This design was run with modified .lib files in place of the original ASAP7 PDK's. Gate delays, capacitances and power were changed (see the excerpt below), so these are not the results of the original ASAP7. The PDK's .lef, .gds and wire RC files are unchanged.

### src/rtl/merge_stream_node.sv
// Two-way sorted merge node with an output FIFO.
// Runs are delimited by an all-ones sentinel.
module merge_stream_node #(
  parameter int DWIDTH  = 32,
  parameter int AWIDTH  = 2,
  parameter bit DESCEND = 1'b1,
  parameter int CWIDTH  = 16
) (
  input  logic              Clk,
  input  logic              Reset,
  input  logic [DWIDTH-1:0] In1,
  input  logic              In1Valid,
  output logic              Read1,
  input  logic [DWIDTH-1:0] In2,
  input  logic              In2Valid,
  output logic              Read2,
  output logic [DWIDTH-1:0] Out,
  output logic              OutValid,
  input  logic              OutRead,
  output logic [AWIDTH:0]   Level,
  output logic [CWIDTH-1:0] RunCount,
  output logic              RunDone
);

  localparam logic [AWIDTH:0] DEPTH =
    (AWIDTH+1)'(1 << AWIDTH);
  localparam logic [DWIDTH-1:0] SENT = '1;

  logic [DWIDTH-1:0] mem [1<<AWIDTH];
  logic [AWIDTH-1:0] wptr;
  logic [AWIDTH-1:0] rptr;
  logic [DWIDTH-1:0] din;
  logic              s1;
  logic              s2;
  logic              take1;
  logic              pop;
  logic              space;
  logic              fire;

  assign OutValid = (Level != '0);
  assign Out      = OutValid ? mem[rptr] : SENT;
  assign pop      = OutRead && OutValid;
  assign space    = (Level < DEPTH) || pop;
  assign fire     = In1Valid && In2Valid
                    && space && !Reset;
  assign s1       = (In1 == SENT);
  assign s2       = (In2 == SENT);
  assign take1    = DESCEND ? (In1 > In2)
                            : (In1 < In2);

  // Ties fall through to stream 2
  always_comb begin
    Read1 = 1'b0;
    Read2 = 1'b0;
    din   = SENT;
    if (fire) begin
      unique case (1'b1)
        s1 && s2: begin
          Read1 = 1'b1;
          Read2 = 1'b1;
        end
        s1 && !s2: begin
          Read2 = 1'b1;
          din   = In2;
        end
        !s1 && s2: begin
          Read1 = 1'b1;
          din   = In1;
        end
        !s1 && !s2 && take1: begin
          Read1 = 1'b1;
          din   = In1;
        end
        default: begin
          Read2 = 1'b1;
          din   = In2;
        end
      endcase
    end
  end

  always_ff @(posedge Clk) begin
    if (fire) mem[wptr] <= din;
  end

  always_ff @(posedge Clk) begin
    if (Reset) begin
      wptr     <= '0;
      rptr     <= '0;
      Level    <= '0;
      RunCount <= '0;
      RunDone  <= 1'b0;
    end else begin
      RunDone <= fire && (din == SENT);
      if (fire) wptr <= wptr + AWIDTH'(1);
      if (pop)  rptr <= rptr + AWIDTH'(1);
      if (fire && !pop)
        Level <= Level + (AWIDTH+1)'(1);
      else if (!fire && pop)
        Level <= Level - (AWIDTH+1)'(1);
      if (fire) begin
        if (din == SENT)
          RunCount <= '0;
        else if (RunCount != '1)
          RunCount <= RunCount + CWIDTH'(1);
      end
    end
  end

endmodule

### config.mk
export PLATFORM = asap7
export DESIGN_NAME = merge_stream_node
export DESIGN_NICKNAME = d
export VERILOG_FILES = /design/src/rtl/merge_stream_node.sv
export SDC_FILE = /design/constraint.sdc
export NUM_CORES = 1
export LEC_CHECK = 0
export BUFFER_PORTS_ARGS = -buffer_cell BUFx2_ASAP7_75t_R
export CAP_MARGIN = 10
export CORE_MARGIN = 1.2
export CORE_UTILIZATION = 40
export CORNER = TC
export DETAILED_ROUTE_END_ITERATION = 7
export PLACE_DENSITY_LB_ADDON = 0.2
export SYNTH_ARGS = -nofsm -noshare
export SYNTH_HDL_FRONTEND = slang
export SYNTH_SLANG_ARGS = --single-unit
export TC_NLDM_LIB_FILES = /design/modified/asap7sc7p5t_AO_RVT_TT_nldm_211120.lib /design/modified/asap7sc7p5t_INVBUF_RVT_TT_nldm_220122.lib /design/modified/asap7sc7p5t_OA_RVT_TT_nldm_211120.lib /design/modified/asap7sc7p5t_SIMPLE_RVT_TT_nldm_211120.lib /design/modified/asap7sc7p5t_SEQ_RVT_TT_nldm_220123.lib
### constraint.sdc
# times in ps, capacitances in fF
create_clock -name Clk -period 1831 [get_ports Clk]
set_input_delay 366.2 -clock Clk [delete_from_list [all_inputs] [get_ports Clk]]
set_output_delay 366.2 -clock Clk [all_outputs]
set_load 2 [all_outputs]
### asap7_excerpts/config.mk
# Some lines of asap7/config.mk
# A value set with ?= is a default, which the design's own settings replace.
export DONT_USE_CELLS          = *x1p*_ASAP7* *xp*_ASAP7*
export DONT_USE_CELLS          += SDF* ICG*
export IO_PLACER_H             ?= M4
export IO_PLACER_V             ?= M5
export PLACE_DENSITY ?= 0.60
export MIN_ROUTING_LAYER       ?= M2
export MIN_CLK_ROUTING_LAYER   ?= M4
export MAX_ROUTING_LAYER       ?= M7
### asap7_excerpts/tech.lef
# Some lines of asap7/lef/asap7_tech_1x_201209.lef
LAYER M1
  TYPE ROUTING ;
  DIRECTION VERTICAL ;
  PITCH 0.036 ;
  WIDTH 0.018 ;
END M1
LAYER M2
  TYPE ROUTING ;
  DIRECTION HORIZONTAL ;
  WIDTH 0.018 ;
  PITCH 0.045 0.036 ;
END M2
LAYER M3
  TYPE ROUTING ;
  DIRECTION VERTICAL ;
  PITCH 0.036 ;
  WIDTH 0.018 ;
END M3
LAYER M4
  TYPE ROUTING ;
  DIRECTION HORIZONTAL ;
  PITCH 0.048 ;
  WIDTH 0.024 ;
END M4
LAYER M5
  TYPE ROUTING ;
  DIRECTION VERTICAL ;
  PITCH 0.048 ;
  WIDTH 0.024 ;
END M5
LAYER M6
  TYPE ROUTING ;
  DIRECTION HORIZONTAL ;
  PITCH 0.064 ;
  WIDTH 0.032 ;
END M6
LAYER M7
  TYPE ROUTING ;
  DIRECTION VERTICAL ;
  PITCH 0.064 ;
  WIDTH 0.032 ;
  TYPE ROUTING ;
  DIRECTION VERTICAL ;
END M7
# Some lines of asap7/lef/asap7sc7p5t_28_R_1x_220121a.lef
SITE asap7sc7p5t
  CLASS CORE ;
  SIZE 0.054 BY 0.270 ;
END asap7sc7p5t
### asap7_excerpts/setRC.tcl
# Some lines of asap7/setRC.tcl
# Resistance in kohm and capacitance in fF, per um of wire. Final timing uses extracted values instead.
set_layer_rc -layer M2 -resistance 4.62311E-02 -capacitance 1.84542E-01
set_layer_rc -layer M3 -resistance 3.63251E-02 -capacitance 1.53955E-01
set_layer_rc -layer M4 -resistance 2.03083E-02 -capacitance 1.89434E-01
set_layer_rc -layer M5 -resistance 1.93005E-02 -capacitance 1.71593E-01
set_layer_rc -layer M6 -resistance 1.18619E-02 -capacitance 1.76146E-01
set_layer_rc -layer M7 -resistance 1.25311E-02 -capacitance 1.47030E-01
set_wire_rc -signal -resistance 3.23151E-02 -capacitance 1.73323E-01
set_wire_rc -clock -resistance 5.13971E-02 -capacitance 1.44549E-01
### asap7_excerpts/modified/cells.lib
/* modified .lib: these are not the original PDK's values */
/* Excerpt of the modified library that the flow read. Cells: for some kinds of gate, the type with
   the most instances after synthesis of the first run. It also covers part of the worst setup path
   after synthesis of the first run. Delay tables are given for some arcs of that path, cut to the
   rows and columns near its slews and loads. Of an arc's conditions, only those that set its delay
   on the path are kept. The other tables are samples, cut to their first index points. All files
   have the units and conditions of the first. Other cells, attributes and tables are omitted. */
/* /design/modified/asap7sc7p5t_AO_RVT_TT_nldm_211120.lib (modified) */
library (asap7sc7p5t_AO_RVT_TT_nldm_211120) {
  delay_model : table_lookup;
  capacitive_load_unit (1,ff);
  leakage_power_unit : "1pW";
  time_unit : "1ps";
  voltage_unit : "1V";
  input_threshold_pct_fall : 50;
  input_threshold_pct_rise : 50;
  nom_voltage : 0.7;
  output_threshold_pct_fall : 50;
  output_threshold_pct_rise : 50;
  slew_lower_threshold_pct_fall : 10;
  slew_lower_threshold_pct_rise : 10;
  slew_upper_threshold_pct_fall : 90;
  slew_upper_threshold_pct_rise : 90;
  lu_table_template (delay_template_7x7_x1) {
    variable_1 : input_net_transition;
    variable_2 : total_output_net_capacitance;
  }
  cell (AO21x1_ASAP7_75t_R) {
    area : 0.08748;
    leakage_power () {
      value : 60.6665;
    }
    pin (Y) {
      direction : output;
      function : "(A1 * A2) + (B)";
    }
    pin (A1) {
      direction : input;
      capacitance : 0.550465;
    }
    pin (A2) {
      direction : input;
      capacitance : 0.56432;
    }
    pin (B) {
      direction : input;
      capacitance : 0.56503;
    }
  }
  cell (AO31x2_ASAP7_75t_R) {
    area : 0.23328;
    pin (Y) {
      direction : output;
      function : "(A1 * A2 * A3) + (B)";
      timing () {
        related_pin : "B";
        timing_sense : positive_unate;
        timing_type : combinational;
        when : "(A1 * A2 * !A3)";
        cell_rise (delay_template_7x7_x1) {
          index_1 ("10, 20");
          index_2 ("1.44, 2.88, 5.76, 11.52, 23.04");
          values ( \
            "37.2694, 43.2517, 53.2713, 71.3676, 106.092", \
            "42.2152, 48.2561, 58.3893, 76.4826, 111.231" \
          );
        }
      }
    }
    pin (A1) {
      direction : input;
      capacitance : 1.09648;
    }
    pin (A2) {
      direction : input;
      capacitance : 1.02063;
    }
    pin (A3) {
      direction : input;
      capacitance : 1.01044;
    }
    pin (B) {
      direction : input;
      capacitance : 0.902657;
    }
  }
}
/* /design/modified/asap7sc7p5t_INVBUF_RVT_TT_nldm_220122.lib (modified) */
library (asap7sc7p5t_INVBUF_RVT_TT_nldm_211120) {
  lu_table_template (delay_template_7x7_x1) {
    variable_1 : input_net_transition;
    variable_2 : total_output_net_capacitance;
  }
  cell (BUFx12f_ASAP7_75t_R) {
    area : 0.26244;
    pin (Y) {
      direction : output;
      function : "A";
      timing () {
        related_pin : "A";
        timing_sense : positive_unate;
        timing_type : combinational;
        cell_rise (delay_template_7x7_x1) {
          index_1 ("20, 40, 80");
          index_2 ("5.76, 11.52, 23.04");
          values ( \
            "26.0503, 29.3702, 35.1813", \
            "32.33, 35.7361, 41.6647", \
            "40.9612, 44.5094, 50.4827" \
          );
        }
      }
    }
    pin (A) {
      direction : input;
      capacitance : 2.78803;
    }
  }
  cell (BUFx2_ASAP7_75t_R) {
    area : 0.0729;
    leakage_power () {
      value : 113.234;
    }
    pin (Y) {
      direction : output;
      function : "A";
    }
    pin (A) {
      direction : input;
      capacitance : 0.635792;
    }
  }
  cell (INVx1_ASAP7_75t_R) {
    area : 0.04374;
    leakage_power () {
      value : 26.091;
    }
    pin (Y) {
      direction : output;
      function : "!A";
      timing () {
        related_pin : "A";
        timing_sense : negative_unate;
        timing_type : combinational;
        cell_rise (delay_template_7x7_x1) {
          index_1 ("5, 10");
          index_2 ("0.72, 1.44, 2.88");
          values ( \
            "10.0154, 14.2698, 22.5845", \
            "12.6141, 16.8431, 25.1037" \
          );
        }
      }
    }
    pin (A) {
      direction : input;
      capacitance : 0.812106;
    }
  }
}
/* /design/modified/asap7sc7p5t_OA_RVT_TT_nldm_211120.lib (modified) */
library (asap7sc7p5t_OA_RVT_TT_nldm_211120) {
  lu_table_template (delay_template_7x7_x1) {
    variable_1 : input_net_transition;
    variable_2 : total_output_net_capacitance;
  }
  power_lut_template (power_template_7x7_x1) {
    variable_1 : input_transition_time;
    variable_2 : total_output_net_capacitance;
  }
  cell (OA21x2_ASAP7_75t_R) {
    area : 0.10206;
    leakage_power () {
      value : 119.141;
    }
    pin (Y) {
      direction : output;
      function : "(A1 * B) + (A2 * B)";
      timing () {
        related_pin : "A1";
        timing_sense : positive_unate;
        timing_type : combinational;
        cell_rise (delay_template_7x7_x1) {
          index_1 ("5, 10, 20");
          index_2 ("1.44, 2.88");
          values ( \
            "27.9764, 32.8679", \
            "29.9936, 34.8818", \
            "34.3842, 39.1982" \
          );
        }
      }
      internal_power () {
        related_pin : "B";
        when : "(!A1 * A2)";
        rise_power (power_template_7x7_x1) {
          index_1 ("5, 10, 20");
          index_2 ("1.44, 2.88");
          values ( \
            "0.180214, 0.188922", \
            "0.176372, 0.184818", \
            "0.17203, 0.17594" \
          );
        }
      }
    }
    pin (A1) {
      direction : input;
      capacitance : 0.587965;
    }
    pin (A2) {
      direction : input;
      capacitance : 0.619984;
    }
    pin (B) {
      direction : input;
      capacitance : 0.607013;
    }
  }
}
/* /design/modified/asap7sc7p5t_SIMPLE_RVT_TT_nldm_211120.lib (modified) */
library (asap7sc7p5t_SIMPLE_RVT_TT_nldm_211120) {
  lu_table_template (delay_template_7x7_x1) {
    variable_1 : input_net_transition;
    variable_2 : total_output_net_capacitance;
  }
  power_lut_template (power_template_7x7_x1) {
    variable_1 : input_transition_time;
    variable_2 : total_output_net_capacitance;
  }
  cell (AND4x1_ASAP7_75t_R) {
    area : 0.10206;
    leakage_power () {
      value : 47.9065;
    }
    pin (Y) {
      direction : output;
      function : "(A * B * C * D)";
      timing () {
        related_pin : "D";
        timing_sense : positive_unate;
        timing_type : combinational;
        cell_rise (delay_template_7x7_x1) {
          index_1 ("5, 10, 20");
          index_2 ("0.72, 1.44");
          values ( \
            "48.5253, 55.3484", \
            "50.0149, 56.8373", \
            "52.5709, 59.3821" \
          );
        }
      }
    }
    pin (A) {
      direction : input;
      capacitance : 0.552997;
    }
    pin (B) {
      direction : input;
      capacitance : 0.513845;
    }
    pin (C) {
      direction : input;
      capacitance : 0.510853;
    }
    pin (D) {
      direction : input;
      capacitance : 0.528034;
    }
  }
  cell (AND5x2_ASAP7_75t_R) {
    area : 0.2916;
    pin (Y) {
      direction : output;
      function : "(A * B * C * D * E)";
      timing () {
        related_pin : "E";
        timing_sense : positive_unate;
        timing_type : combinational;
        cell_rise (delay_template_7x7_x1) {
          index_1 ("20, 40");
          index_2 ("5.76, 11.52");
          values ( \
            "86.4424, 107.968", \
            "91.4016, 112.915" \
          );
        }
      }
    }
    pin (A) {
      direction : input;
      capacitance : 0.927596;
    }
    pin (B) {
      direction : input;
      capacitance : 0.882543;
    }
    pin (C) {
      direction : input;
      capacitance : 0.909371;
    }
    pin (D) {
      direction : input;
      capacitance : 0.881285;
    }
    pin (E) {
      direction : input;
      capacitance : 0.869489;
    }
  }
  cell (MAJx2_ASAP7_75t_R) {
    area : 0.13122;
    leakage_power () {
      value : 137.649;
    }
    pin (Y) {
      direction : output;
      function : "(A * B) + (A * C) + (B * C)";
      timing () {
        related_pin : "A";
        timing_sense : positive_unate;
        timing_type : combinational;
        cell_rise (delay_template_7x7_x1) {
          index_1 ("5, 10, 20");
          index_2 ("1.44, 2.88");
          values ( \
            "39.6878, 46.7303", \
            "42.3894, 49.4179", \
            "48.3135, 55.3145" \
          );
        }
      }
    }
    pin (A) {
      direction : input;
      capacitance : 0.752999;
    }
    pin (B) {
      direction : input;
      capacitance : 1.42091;
    }
    pin (C) {
      direction : input;
      capacitance : 1.20835;
    }
  }
  cell (NAND2x1_ASAP7_75t_R) {
    area : 0.08748;
    leakage_power () {
      value : 68.4266;
    }
    pin (Y) {
      direction : output;
      function : "(!A) + (!B)";
      timing () {
        related_pin : "A";
        timing_sense : negative_unate;
        timing_type : combinational;
        cell_rise (delay_template_7x7_x1) {
          index_1 ("5, 10, 20");
          index_2 ("0.72, 1.44");
          values ( \
            "10.896, 14.0084", \
            "12.6971, 15.9117", \
            "16.5382, 19.6922" \
          );
        }
      }
      internal_power () {
        related_pin : "B";
        rise_power (power_template_7x7_x1) {
          index_1 ("5, 10");
          index_2 ("0.72, 1.44, 2.88");
          values ( \
            "0.168689, 0.175399, 0.180834", \
            "0.162052, 0.16731, 0.173391" \
          );
        }
      }
    }
    pin (A) {
      direction : input;
      capacitance : 1.0793;
    }
    pin (B) {
      direction : input;
      capacitance : 1.07946;
    }
  }
  cell (NOR2x1_ASAP7_75t_R) {
    area : 0.08748;
    pin (Y) {
      direction : output;
      function : "(!A * !B)";
      timing () {
        related_pin : "B";
        timing_sense : negative_unate;
        timing_type : combinational;
        cell_fall (delay_template_7x7_x1) {
          index_1 ("20, 40");
          index_2 ("0.72, 1.44, 2.88");
          values ( \
            "16.7054, 21.2128, 28.4098", \
            "21.848, 27.9914, 37.4721" \
          );
        }
      }
    }
    pin (A) {
      direction : input;
      capacitance : 0.951292;
    }
    pin (B) {
      direction : input;
      capacitance : 0.966321;
    }
  }
  cell (NOR2x2_ASAP7_75t_R) {
    area : 0.1458;
    leakage_power () {
      value : 88.628;
    }
    pin (Y) {
      direction : output;
      function : "(!A * !B)";
    }
    pin (A) {
      direction : input;
      capacitance : 1.83425;
    }
    pin (B) {
      direction : input;
      capacitance : 1.94829;
    }
  }
  cell (OR3x1_ASAP7_75t_R) {
    area : 0.08748;
    leakage_power () {
      value : 86.9321;
    }
    pin (Y) {
      direction : output;
      function : "(A) + (B) + (C)";
      timing () {
        related_pin : "A";
        timing_sense : positive_unate;
        timing_type : combinational;
        cell_rise (delay_template_7x7_x1) {
          index_1 ("5, 10");
          index_2 ("0.72, 1.44, 2.88");
          values ( \
            "17.5622, 21.6018, 29.2785", \
            "19.7741, 23.8061, 31.4949" \
          );
        }
      }
    }
    pin (A) {
      direction : input;
      capacitance : 0.579679;
    }
    pin (B) {
      direction : input;
      capacitance : 0.542001;
    }
    pin (C) {
      direction : input;
      capacitance : 0.542281;
    }
  }
  cell (XOR2x2_ASAP7_75t_R) {
    area : 0.16038;
    leakage_power () {
      value : 191.436;
    }
    pin (Y) {
      direction : output;
      function : "(A * !B) + (!A * B)";
      timing () {
        related_pin : "A";
        timing_sense : positive_unate;
        timing_type : combinational;
        when : "!B";
        cell_rise (delay_template_7x7_x1) {
          index_1 ("5, 10, 20");
          index_2 ("1.44, 2.88, 5.76");
          values ( \
            "21.9495, 25.672, 32.0518", \
            "23.0989, 26.8189, 33.1986", \
            "25.2302, 28.9328, 35.2903" \
          );
        }
      }
    }
    pin (A) {
      direction : input;
      capacitance : 1.05896;
    }
    pin (B) {
      direction : input;
      capacitance : 1.11784;
    }
  }
}
/* /design/modified/asap7sc7p5t_SEQ_RVT_TT_nldm_220123.lib (modified) */
library (asap7sc7p5t_SEQ_RVT_TT_nldm_220123) {
  lu_table_template (delay_template_7x7) {
    variable_1 : input_net_transition;
    variable_2 : total_output_net_capacitance;
  }
  power_lut_template (passive_power_template_7x1) {
    variable_1 : input_transition_time;
  }
  cell (DFFHQNx1_ASAP7_75t_R) {
    area : 0.2916;
    leakage_power () {
      value : 227.44;
    }
    pin (QN) {
      direction : output;
      function : "IQN";
      timing () {
        related_pin : "CLK";
        timing_sense : non_unate;
        timing_type : rising_edge;
        cell_rise (delay_template_7x7) {
          index_1 ("5, 10, 20");
          index_2 ("0.72, 1.44, 2.88");
          values ( \
            "84.8629, 93.6829, 108.048", \
            "87.9865, 96.8164, 111.184", \
            "93.884, 102.716, 117.083" \
          );
        }
      }
    }
    pin (CLK) {
      direction : input;
      capacitance : 0.450999;
      internal_power () {
        when : "(!D * !QN)";
        fall_power (passive_power_template_7x1) {
          index_1 ("5, 10");
          values ( \
            "0.447593, 0.444916" \
          );
        }
      }
    }
    pin (D) {
      direction : input;
      capacitance : 0.530881;
    }
    ff (IQN,IQNN) {
      clocked_on : "CLK";
      next_state : "!D";
    }
  }
}
(results with the modified .lib)
Word-level counts from Yosys, hierarchy flattened
Memories as Yosys holds them, arrays and structs flattened. A register that Yosys moved wholly into a read port is not among the register bits.
Index checks and enable logic that the tools add are counted.
{ "totals": {"mem_count": 1, "ram_bits": 128, "word_cells": 55, "in_bits": 69, "output_inout_bits": 55, "reg_bits": 24} }
{ "classes": {"n_lt_le_gt_ge": 2, "eq_ne": 4, "addsub": 5, "n_reduce_logical": 23, "mux": 15} }
{ "memory_table": {"columns": ["name", "depth", "word_bits", "rd", "rd_ports_with_merged_regs", "wr", "line_no", "rtl"], "rows": [
  ["mem", 4, 32, 1, 1, 1, "29", "logic [DWIDTH-1:0] mem [1<<AWIDTH];"]
]} }
{ "op_table": {"columns": ["op", "count"], "rows": [
  ["$eq A32 B32 Y1 const B", 3],
  ["$mux W32", 2],
  ["$pmux W32 S2", 1],
  ["$gt A32 B32 Y1", 1],
  ["$mux W16", 2],
  ["$add A16 B1 Y16 const B", 1],
  ["$ne A16 B16 Y1 const B", 1],
  ["$logic_and A1 B1 Y1", 11],
  ["$mux W1", 6],
  ["$mux W3", 2],
  ["$logic_not A1 Y1", 5],
  ["$add A2 B1 Y2 const B", 2],
  ["$mux W2", 2],
  ["$reduce_bool A2 Y1", 2],
  ["$add A3 B1 Y3 const B", 1],
  ["$lt A3 B3 Y1 const B", 1],
  ["$reduce_bool A3 Y1", 1],
  ["$reduce_or A3 Y1", 1],
  ["$sub A3 B1 Y3 const B", 1],
  ["$reduce_and A2 Y1", 1],
  ["$reduce_or A2 Y1", 1],
  ["$logic_or A1 B1 Y1", 1]
]} }

Logic depth before layout (Yosys ltp)
Gate-level depths: netlist of the first run.
{ "depth": {"ltp_word": 10, "depth_mapped": 11, "depth_no_buf": 8} }

Worst setup path after synthesis of the first run
Ideal clock, no wire load.
{ "synth_path": {"path_kind": "input -> output", "from": "input port In1[14]", "to": "output port Read1", "path_buffers": 2, "cell_stages": 9, "slack_ps": 674.2, "arrival_time_ps": 790.6, "required_time_ps": 1464.8, "path_cell_list": "AND4x1 -> AND5x2 -> AND4x2 -> AND2x4 -> AO31x2 -> AO31x2 -> BUFx12f -> BUFx12f -> NOR2x1"} }
{ "synth_between": {"elab_chain_len": 7, "word_cells_on_any_way": 10, "classes_between": "1 x order compare; 1 x eq/ne; 2 x mux; 6 x reduce/logical"} }
{ "synth_lines": {"columns": ["element", "line_no", "rtl"], "rows": [
  ["from (decl)", "11", "input logic [DWIDTH-1:0] In1,"],
  ["parallel branches: the longest is 4 deep, another holds $gt A32 B32 Y1", null, null],
  ["$reduce_or A3 Y1 (no source line) *", null, null],
  ["$mux W1 *", "57", "unique case (1'b1)"],
  ["$mux W1 *", "56", "if (fire) begin"],
  ["to (decl)", "13", "output logic Read1,"]
]} }
Mark *: on every way between the ends.

Worst setup path after layout of the first run
{ "layout_path": {"from": "input port In1[27]", "to": "output port Read2"} }
{ "layout_between": {"elab_chain_len": 7, "word_cells_on_any_way": 9, "classes_between": "1 x order compare; 1 x eq/ne; 2 x mux; 5 x reduce/logical"} }
{ "layout_lines": {"columns": ["element", "line_no", "rtl"], "rows": [
  ["parallel branches: the longest is 4 deep, another holds $gt A32 B32 Y1", null, null],
  ["$reduce_or A2 Y1 (no source line) *", null, null],
  ["$mux W1 *", "57", null],
  ["$mux W1 *", "56", null],
  ["to (decl)", "16", "output logic Read2,"]
]} }
Marks and branches as above.

Use of the excerpt's cells after synthesis of the first run
{ "synth_cell_usage": {"columns": ["cell_type", "count", "total_area_um2"], "rows": [
  ["NAND2x1", 214, 18.721],
  ["DFFHQNx1", 154, 44.906],
  ["AO21x1", 149, 13.035],
  ["OA21x2", 140, 14.288],
  ["INVx1", 134, 5.861],
  ["BUFx2", 61, 4.447],
  ["OR3x1", 54, 4.724],
  ["NOR2x2", 33, 4.811],
  ["AND4x1", 25, 2.552],
  ["XOR2x2", 12, 1.925],
  ["NOR2x1", 11, 0.962],
  ["BUFx12f", 4, 1.050],
  ["MAJx2", 3, 0.394],
  ["AND5x2", 2, 0.583],
  ["AO31x2", 2, 0.467],
  ["types not in the excerpt (28)", 203, 24.903],
  ["total", 1201, 143.628]
]} }

Worst setup path after synthesis of the first run, arc by arc
Ideal clock, no wire load.
{ "synth_launch": {"path_kind": "input -> output", "input_arrival_ps": 366.2} }
{ "synth_arcs": {"columns": ["cell_type", "arc", "edges", "input_slew_ps", "fanout", "load_fF", "arc_delay_ps", "t_out_ps"], "rows": [
  ["AND4x1", "D -> Y", "rise -> rise", 0.0, 1, 0.87, 48.5, 414.7],
  ["AND5x2", "E -> Y", "rise -> rise", 26.3, 1, 0.51, 68.4, 483.0],
  ["AND4x2", "C -> Y", "rise -> rise", 21.2, 3, 2.10, 66.7, 549.7],
  ["AND2x4", "B -> Y", "rise -> rise", 32.6, 1, 0.90, 39.3, 589.1],
  ["AO31x2", "B -> Y", "rise -> rise", 13.2, 1, 0.90, 36.6, 625.7],
  ["AO31x2", "B -> Y", "rise -> rise", 17.0, 8, 7.24, 61.5, 687.2],
  ["BUFx12f", "A -> Y", "rise -> rise", 56.4, 10, 17.51, 42.4, 729.6],
  ["BUFx12f", "A -> Y", "rise -> rise", 25.8, 10, 18.50, 34.8, 764.4],
  ["NOR2x1", "B -> Y", "rise -> fall", 25.7, 1, 2.00, 26.2, 790.6]
]} }
{ "synth_path_end": {"arrival_time_ps": 790.6, "required_time_ps": 1464.8, "slack_ps": 674.2} }

(results with the modified .lib)
==> results of run 1 <==
==> how the worst min path moves through the flow <==
stage	start	end	slack, ps	cells past startpoint
2_1_floorplan	RunCount[15]$_SDFFE_PP0P_	RunCount[14]$_SDFFE_PP0P_	102	1
3_3_place_gp	rptr[1]$_SDFFE_PP0P_	register	106	2
3_5_place_dp	rptr[1]$_SDFFE_PP0P_	register	108	2
4_1_cts	rptr[1]$_SDFFE_PP0P_	register	108	2
5_1_grt	RunCount[15]$_SDFFE_PP0P_	RunCount[14]$_SDFFE_PP0P_	110	1
6_report	RunCount[15]$_SDFFE_PP0P_	RunCount[14]$_SDFFE_PP0P_	106	1
==> flip-flops by register name (all words and copies together), names as in the netlist, named ones only <==
signal	flops
rptr	2
RunDone	1
RunCount	16
wptr	2
Level	3
mem	128
==> metal layers <==
metal,routed length [µm],global-route usage,vias up
M1,-,-,4260
M2,1460,0.215,5888
M3,1590,0.174,455
M4,253,0.0251,93
M5,134,0.0299,2
M6,0,0,0
M7,0,0,-
==> worst reg2reg max path: cells and delay by family (launching register included) <==
kind	cells	stage delay [ps]
AO/OA/AOI/OAI	2	76
flip-flops	1	131
AND/OR/NAND/NOR	6	362
==> per-stage QoR <==
stage	utilization	total power [mW]	hold slack, ps
final	0.444	0.373	106
after CTS	0.444	0.376	108
after detailed placement	0.429	0.284	108
after floorplan	-	0.252	102
after global placement	0.429	0.284	106
after global routing	0.444	0.388	110
==> kinds of logic after synthesis <==
group,after synthesis,synth area share
AO/OA/AOI/OAI,419,0.309
XOR/XNOR,22,0.0246
adder cells (fa/ha/maj),4,0.00416
buffers and inverters,212,0.0898
flip-flops,154,0.313
AND/OR/NAND/NOR,390,0.260
==> where the power goes <==
| part | total, mW | internal (mW) | switching [mW] | leakage [nW] |
|---|---|---|---|---|
| combinational | 0.156 | 0.0784 | 0.0776 | 66.2 |
| clock | 0.0938 | 0.0534 | 0.0404 | 6.25 |
| sequential | 0.123 | 0.104 | 0.0187 | 33.7 |
==> final cells by class <==
cell class | instances | area, µm² | share of cell area
Clock buffer | 25 | 4.91 | 0.0314
Clock inverter | 7 | 0.408 | 0.00261
Inverter | 134 | 5.88 | 0.0376
Multi-Input combinational cell | 835 | 85.8 | 0.549
Sequential cell | 154 | 45.0 | 0.288
Tap cell | 138 | 4.02 | 0.0258
Timing Repair Buffer | 136 | 10.3 | 0.0658
==> synthesized netlist by cell type (2+ instances only) <==
| master | number |
|---|---|
| OR2x2 | 7 |
| NAND2x1 | 214 |
| OA21x2 | 140 |
| AO22x1 | 7 |
| NOR2x1 | 11 |
| BUFx12f | 4 |
| AOI221x1 | 4 |
| BUFx6f | 7 |
| AND3x1 | 8 |
| OR3x1 | 54 |
| BUFx2 | 61 |
| XOR2x2 | 12 |
| XNOR2x2 | 10 |
| OA211x2 | 66 |
| BUFx3 | 6 |
| AOI211x1 | 2 |
| NOR2x2 | 33 |
| AND2x2 | 15 |
| OR4x1 | 11 |
| AND5x2 | 2 |
| AO21x1 | 149 |
| MAJx2 | 3 |
| OAI21x1 | 8 |
| AO31x2 | 2 |
| AOI21x1 | 17 |
| AO221x1 | 6 |
| INVx1 | 134 |
| AND4x1 | 25 |
| AOI22x1 | 5 |
| OAI22x1 | 5 |
| DFFHQNx1 | 154 |
| AO211x2 | 3 |
| AND5x1 | 6 |
==> results.sh, run 1 <==
export IMPL_vias=10700
export IMPL_ys_ff_latch=154
export IMPL_clock_skew_ps=7.71
export IMPL_worst_hold_path_type="register to register"
export IMPL_syn_inst=1201
export IMPL_io_pins=124
export IMPL_hpwlAfterDp_um=2360
export IMPL_async_reset_ff_frac=0
export IMPL_cp_start_kind="input pin"
export IMPL_die_area_um2=456
export IMPL_routed_wl_um=3430
export IMPL_fillerInstances=1868
export IMPL_fmax_mhz=848
export IMPL_final_cell_mix="NAND2x1, DFFHQNx1, AO21x1"
export IMPL_rr_startpoint="RunCount[0]$_SDFFE_PP0P_"
export IMPL_ys_flop_type="DFFHQNx1"
export IMPL_cts_buffers=17
export IMPL_die_x_um=21.3
export IMPL_critPathKind="input pin to primary output"
export IMPL_pre_cts_ws_ps=656
export IMPL_cp_max_fo=5
export IMPL_synth_distinct_cells=43
export IMPL_synth_area_top_cells="DFFHQNx1, NAND2x1, OA21x2, AO21x1, OA211x2"
export IMPL_cts_sinks=154
export IMPL_place_inst=1397
export IMPL_min_period_ps=1179
export IMPL_slew_viol_final=0
export IMPL_drive_above_1_share=0.363
export IMPL_root_buffer="BUFx4"
export IMPL_synth_seq_area_share=0.313
export IMPL_maxSlewHeadroom=0.200
export IMPL_floorplan_initialDensity=0.408
export IMPL_wl_per_cell_um=2.40
export IMPL_final_common_cell="NAND2x1"
export IMPL_p_per_area_nw_per_um2=2390
export IMPL_syn_nets=1271
export IMPL_first_pass_iters=4
export IMPL_io_buffers=123
export IMPL_worstPathRequired_ps=1465
export IMPL_setup_viol=0
export IMPL_grt_max_degree=91
export IMPL_yosys_area_top_type_share=0.313
export IMPL_ctsResizeCount=0
export IMPL_grt_usage=0.0908
export IMPL_crit_start="In1[27]"
export IMPL_yosys_area_top_type="DFFHQNx1"
export IMPL_status="complete, no violations"
export IMPL_cp_end_kind="primary output"
export IMPL_diodes=0
export IMPL_syn_area_per_cell_um2=0.120
export IMPL_finalSetupTns_ps=0
export IMPL_drc=0
export IMPL_viasPerCell=7.49
export IMPL_ant_nets=0
export IMPL_maxCapViolations=0
export IMPL_yosys_warnings=1
export IMPL_ctsLongestPathBuffers=2
export IMPL_worst_slack_ps=652
export IMPL_syn_area_um2=144
export IMPL_final_area_um2=156
export IMPL_r2r_cells=8
export IMPL_path_depth=10
export IMPL_leakage_nw=106
export IMPL_grt_ovfl_total=0
export IMPL_fin_cells=1429
export IMPL_crit_family="simple AND/OR/NAND/NOR gates"
export IMPL_grt_pass1_wl_um=5240
export IMPL_r2r_end="RunCount[8]$_SDFFE_PP0P_"
export IMPL_routabilityCongestion=0.552
export IMPL_critical_path_arrival_ps=812
export IMPL_cts_tree="built"
export IMPL_h_tree_depth=4
export IMPL_rrSetupSlack_ps=1250
export IMPL_fp_coreArea_um2=352
export IMPL_first_iter_violations=220
export IMPL_post_cts_setup_buffers=0
export IMPL_clkLatencyLatePin_ps=123
export IMPL_cpPeakStageDelay_ps=80
export IMPL_area_growth_pct=8.80
export IMPL_hold_buffers=0
export IMPL_tightest_slew_ps=256
export IMPL_hold_violations=0
export IMPL_cp_endpoint="Read2"
export IMPL_critPathSlowestCell="AND4x1"
export IMPL_crit_path_cell_trace="BUFx2, INVx1, AOI22x1, AND4x1, AND4x1, AND2x2, AO21x1, OA21x2, OA21x2, BUFx2"
export IMPL_max_vdd_ir_drop_uv=814
export IMPL_cp_num_buf_inv=3
export IMPL_period_share=0.644
export IMPL_die_h_um=21.3
export IMPL_rsz0062_at_grt="no"
export IMPL_place_area_um2=151
export IMPL_num_rows=69
export IMPL_first_global_vias=9671
export IMPL_fin_nets=1348
export IMPL_clkTransAtPathRegs_ps=22
Power figures use the tool's default switching activity.
==> run 2, diff against run 1 <==
- ABC_AREA: not set -> 1
- clock period: 1831 -> 1190 ps (I/O delays scaled with it)
(results with the modified .lib)
==> run 2 against run 1 <==
Effect of this change: sequential share of layout area is 2.3 points lower; utilization is 0.12 points lower; wire length is 10% higher; register-to-register slack worse by 720 ps; cell area is 8.8% higher; worst setup slack worse by 390 ps; total power is 39% higher; global-route usage is 0.15 points higher; clock power is 42% higher; largest power group unchanged.
==> results.sh, run 2 <==
export IMPL_maxSlewHeadroom=0.110
export IMPL_max_vdd_ir_drop_uv=1000
export IMPL_io_pins=124
export IMPL_fin_nets=1514
export IMPL_ys_flop_type="DFFHQNx1"
export IMPL_setup_viol=0
export IMPL_async_reset_ff_frac=0
export IMPL_finalSetupTns_ps=0
export IMPL_top_register="mem"
export IMPL_p_per_area_nw_per_um2=3060
export IMPL_area_growth_pct=7.94
export IMPL_syn_nets=1435
export IMPL_die_area_um2=495
export IMPL_ant_nets=0
export IMPL_power_total_mw=0.520
export IMPL_critPathKind="input pin to primary output"
export IMPL_clock_skew_ps=7.13
export IMPL_cp_endpoint="Read1"
export IMPL_synth_area_top_cells="DFFHQNx1, NAND2x1, OAI21x1, AO21x1, INVx1"
export IMPL_cts_buffers=17
export IMPL_fin_cells=1601
export IMPL_place_inst=1569
export IMPL_hold_ws_ps=109
export IMPL_synth_distinct_cells=36
export IMPL_fillerInstances=2080
export IMPL_maxCapViolations=0
export IMPL_hpwlAfterDp_um=2580
export IMPL_slew_viol_final=0
export IMPL_cp_end_kind="primary output"
export IMPL_routed_wl_um=3780
export IMPL_grt_pass1_wl_um=5750
export IMPL_root_buffer="BUFx4"
export IMPL_die_x_um=22.2
export IMPL_die_h_um=22.2
export IMPL_crit_start="In2[11]"
export IMPL_largestRegisters="mem x128, RunCount x16, Level x3"
export IMPL_syn_area_per_cell_um2=0.115
export IMPL_status="complete, no violations"
export IMPL_pre_cts_ws_ps=239
export IMPL_rrSetupSlack_ps=525
export IMPL_fp_coreArea_um2=384
export IMPL_ctsLongestPathBuffers=2
export IMPL_viasPerCell=6.97
export IMPL_final_area_um2=170
export IMPL_synth_seq_area_share=0.285
export IMPL_leakage_nw=108
export IMPL_grt_usage=0.0922
export IMPL_io_buffers=123
export IMPL_r2r_cells=7
export IMPL_worstPathRequired_ps=952
export IMPL_tightest_slew_ps=285
export IMPL_syn_area_um2=158
export IMPL_period_share=0.781
export IMPL_floorplan_initialDensity=0.410
export IMPL_hold_violations=0
export IMPL_yosys_area_top_type="DFFHQNx1"
export IMPL_rr_startpoint="Level[2]$_SDFFE_PP0P_"
export IMPL_worst_hold_path_type="register to register"
export IMPL_post_cts_setup_buffers=0
export IMPL_h_tree_depth=4
export IMPL_grt_ovfl_total=0
export IMPL_num_rows=72
export IMPL_cp_start_kind="input pin"
export IMPL_ys_ff_latch=154
export IMPL_first_iter_violations=123
export IMPL_clkLatencyLatePin_ps=124
export IMPL_min_period_ps=929
export IMPL_rsz0062_at_grt="no"
export IMPL_diodes=0
export IMPL_r2r_end="wptr[1]$_SDFFE_PP0P_"
export IMPL_place_area_um2=165
export IMPL_fmax_mhz=1080
export IMPL_final_common_cell="NAND2x1"
export IMPL_syn_inst=1365
export IMPL_yosysMostFrequentCell="NAND2x1"
export IMPL_first_global_vias=10400
export IMPL_first_pass_iters=4
export IMPL_yosys_warnings=1
export IMPL_cp_max_fo=21
export IMPL_post_route_util=0.443
export IMPL_largest_reg_flops=128
export IMPL_final_cell_mix="NAND2x1, INVx1, OAI21x1"
export IMPL_critical_path_arrival_ps=691
export IMPL_yosys_area_top_type_share=0.285
export IMPL_routabilityCongestion=0.593
export IMPL_ctsResizeCount=0
export IMPL_drive_above_1_share=0.200
export IMPL_clkTransAtPathRegs_ps=22
export IMPL_cts_tree="built"
export IMPL_worst_slack_ps=261
export IMPL_vias=11200
export IMPL_cts_sinks=154
export IMPL_synthTopCellsByCount="NAND2x1, INVx1, OAI21x1"
export IMPL_drc=0
export IMPL_grt_max_degree=97
export IMPL_hold_buffers=0
export IMPL_wl_per_cell_um=2.36
## run 2: worst max-delay path, stage by stage
cell and delay, ps:
BUFx2 34, INVx2 22, NOR2x1 29, NOR2x1 35, NAND3x1 32, INVx1 21
NAND2x1 18, NOR2x1 21, AOI21x1 27, OAI21x1 33, BUFx3 75, AOI21x1 55
BUFx2 45
## run 2: worst min path at each step
stage	start	to	slack, ps	cells after the start
4_1_cts	RunCount[15]$_SDFFE_PP0P_	RunCount[15]$_SDFFE_PP0P_	109	1
2_1_floorplan	RunCount[15]$_SDFFE_PP0P_	RunCount[15]$_SDFFE_PP0P_	103	1
5_1_grt	RunCount[15]$_SDFFE_PP0P_	RunCount[15]$_SDFFE_PP0P_	112	1
6_report	RunCount[15]$_SDFFE_PP0P_	RunCount[15]$_SDFFE_PP0P_	109	1
3_3_place_gp	RunCount[15]$_SDFFE_PP0P_	RunCount[15]$_SDFFE_PP0P_	109	1
3_5_place_dp	RunCount[15]$_SDFFE_PP0P_	RunCount[15]$_SDFFE_PP0P_	109	1
## run 2: final cells by class
| class | count | area (µm²) | share of cell area |
|---|---|---|---|
| timing repair buffer | 135 | 10.3 | 0.0606 |
| tap | 144 | 4.20 | 0.0247 |
| sequential | 154 | 45.0 | 0.264 |
| clock buffer | 23 | 4.17 | 0.0245 |
| inverter | 193 | 8.60 | 0.0506 |
| multi-input combinational | 943 | 97.2 | 0.572 |
| clock inverter | 9 | 0.569 | 0.00334 |
## run 2: logic make-up after synthesis
kind of cell,share of synthesized area
adder cells (fa/ha/maj),0.00296
buffers and inverters,0.0977
AO/OA/AOI/OAI,0.258
XOR/XNOR,0.0367
flip-flops,0.285
AND/OR/NAND/NOR,0.319
## run 2: metal layers
layer | GRT usage | wire length (µm) | vias to the layer above
M6 | 0 | 0 | 0
M3 | 0.183 | 1800 | 483
M2 | 0.218 | 1580 | 6096
M1 | - | - | 4461
M5 | 0.0264 | 133 | 0
M7 | 0 | 0 | -
M4 | 0.0211 | 273 | 114
## run 2: power breakdown
group	total, mW	internal (mW)	switching, mW
Sequential	0.174	0.157	0.0170
Clock	0.133	0.0699	0.0634
Combinational	0.213	0.0870	0.126
Total	0.520	0.314	0.206
==> run 3, diff against run 2 <==
- clock period: 1190 -> 793 ps (I/O delays scaled with it)
(results with the modified .lib)
==> run 3 against run 2 <==
Effect of this change: final cell count grew 0.56%; clock skew decreased by 0.39 ps; largest power group unchanged; sequential power increased by 46%; sequential share of layout area decreased by 0.18 points; utilization is 0.30 points higher; worst hold slack worse by 24 ps; combinational power grew 52%; critical endpoint is now Out[15]; worst setup slack got worse by 180 ps; flip-flop and latch count is the same; total power grew 53%; non-clock buffer count up 9.
==> results.sh, run 3 (synthesis gave the netlist of run 2 again) <==
export IMPL_final_common_cell="NAND2x1"
export IMPL_drc=0
export IMPL_top_register="mem"
export IMPL_status="complete, no violations"
export IMPL_crit_path_cell_trace="BUFx6f, OAI21x1, AO21x1, AO21x1, BUFx2"
export IMPL_area_growth_pct=8.68
export IMPL_die_x_um=22.2
export IMPL_cpPeakStageDelay_ps=139
export IMPL_fp_coreArea_um2=384
export IMPL_min_period_ps=717
export IMPL_grt_ovfl_total=0
export IMPL_clkLatencyLatePin_ps=125
export IMPL_grt_pass1_wl_um=5630
export IMPL_vias=11100
export IMPL_io_pins=124
export IMPL_cp_max_fo=96
export IMPL_io_buffers=123
export IMPL_r2r_cells=12
export IMPL_largest_reg_flops=128
export IMPL_final_cell_mix="NAND2x1, INVx1, OAI21x1"
export IMPL_wl_per_cell_um=2.29
export IMPL_die_area_um2=495
export IMPL_viasPerCell=6.87
export IMPL_grt_max_degree=97
export IMPL_critPathMostFrequentCell="AO21x1"
export IMPL_critPathSlowestCell="DFFHQNx3"
export IMPL_worstPathRequired_ps=634
export IMPL_hold_ws_ps=85.0
export IMPL_cts_sinks=154
export IMPL_worst_hold_path_type="input pin to register"
export IMPL_final_area_um2=171
export IMPL_hp_start="Reset"
export IMPL_fillerInstances=2051
export IMPL_rr_startpoint="RunCount[0]$_SDFFE_PP0P_"
export IMPL_diodes=0
export IMPL_routed_wl_um=3690
export IMPL_r2r_end="RunCount[11]$_SDFFE_PP0P_"
export IMPL_rsz0062_at_grt="no"
export IMPL_cp_start_kind="register"
export IMPL_power_total_mw=0.794
export IMPL_drive_above_1_share=0.206
export IMPL_first_pass_iters=4
export IMPL_cts_tree="built"
export IMPL_hpwlAfterDp_um=2590
export IMPL_post_cts_setup_buffers=0
export IMPL_fin_cells=1610
export IMPL_maxSlewHeadroom=0.168
export IMPL_num_rows=72
export IMPL_tightest_slew_ps=266
export IMPL_routabilityCongestion=0.557
export IMPL_maxCapViolations=0
export IMPL_place_area_um2=166
export IMPL_max_vdd_ir_drop_uv=1420
export IMPL_grt_usage=0.0904
export IMPL_largestRegisters="mem x128, RunCount x16, Level x3"
export IMPL_clock_skew_ps=6.74
export IMPL_hold_depth=3
export IMPL_floorplan_initialDensity=0.410
export IMPL_p_per_area_nw_per_um2=4640
export IMPL_hold_end="Level[2]$_SDFFE_PP0P_"
export IMPL_slew_viol_final=0
export IMPL_fin_nets=1523
export IMPL_m2_length_um=1540
export IMPL_h_tree_depth=4
export IMPL_wl_m3_um=1760
export IMPL_leakage_nw=110
export IMPL_first_iter_violations=151
export IMPL_ant_nets=0
export IMPL_setup_viol=0
export IMPL_root_buffer="BUFx4"
export IMPL_fmax_mhz=1390
export IMPL_die_h_um=22.2
export IMPL_ctsResizeCount=0
export IMPL_first_global_vias=10200
export IMPL_ctsLongestPathBuffers=2
export IMPL_wl_m4_um=251
export IMPL_place_inst=1578
export IMPL_rrSetupSlack_ps=167
export IMPL_finalSetupTns_ps=0
export IMPL_hold_buffers=0
export IMPL_critPathKind="register to primary output"
export IMPL_cts_buffers=17
export IMPL_hold_violations=0
export IMPL_period_share=0.904
export IMPL_cp_end_kind="primary output"
export IMPL_critical_path_arrival_ps=558
export IMPL_clkTransAtPathRegs_ps=22
run 3: layout make-up:
| type | count | area, µm² | area share |
|---|---|---|---|
| multi-input cells | 943 | 97.2 | 0.568 |
| well taps | 144 | 4.20 | 0.0245 |
| inverters | 193 | 8.60 | 0.0502 |
| flip-flops and latches | 154 | 45.0 | 0.263 |
| clock inverters | 10 | 0.685 | 0.00400 |
| repair buffers | 144 | 11.0 | 0.0641 |
| clock buffers | 22 | 4.55 | 0.0266 |
run 3: worst max path at each step:
stage | end | slack [ps] | start
2_1_floorplan | Read2 | 143 | In2[31]
3_3_place_gp | mem[3][8]$_DFFE_PP_ | 97 | In2[11]
3_5_place_dp | mem[2][9]$_DFFE_PP_ | 94 | In2[11]
4_1_cts | Out[18] | 78 | register
5_1_grt | Out[26] | 57 | register
6_report | Out[15] | 76 | register
run 3: where the power goes:
group,switching (mW),internal (mW)
registers,0.0185,0.235
logic,0.194,0.130
clock network,0.0986,0.117
total,0.311,0.482
run 3: worst max-delay path, delay by kind of cell, from the launching register on:
kind / cells / cell delay (ps)
compound gates: 3 / 122
buf+inv: 2 / 111
flops: 1 / 139
run 3: per-layer routing:
layer / part of all wire / vias to the layer above / GRT usage
M6: 0 / 0 / 0
M5: 0.036 / 0 / 0.0275
M1: - / 4480 / -
M7: 0 / - / 0
M3: 0.48 / 469 / 0.177
M2: 0.42 / 6006 / 0.212
M4: 0.068 / 101 / 0.0232
run 3: metrics by stage:
step,utilization,worst slack [ps]
3_3_place_gp,0.432,96.7
2_1_floorplan,-,143
4_1_cts,0.446,77.8
5_1_grt,0.446,57.0
3_5_place_dp,0.432,94.0
6_report,0.446,76.0
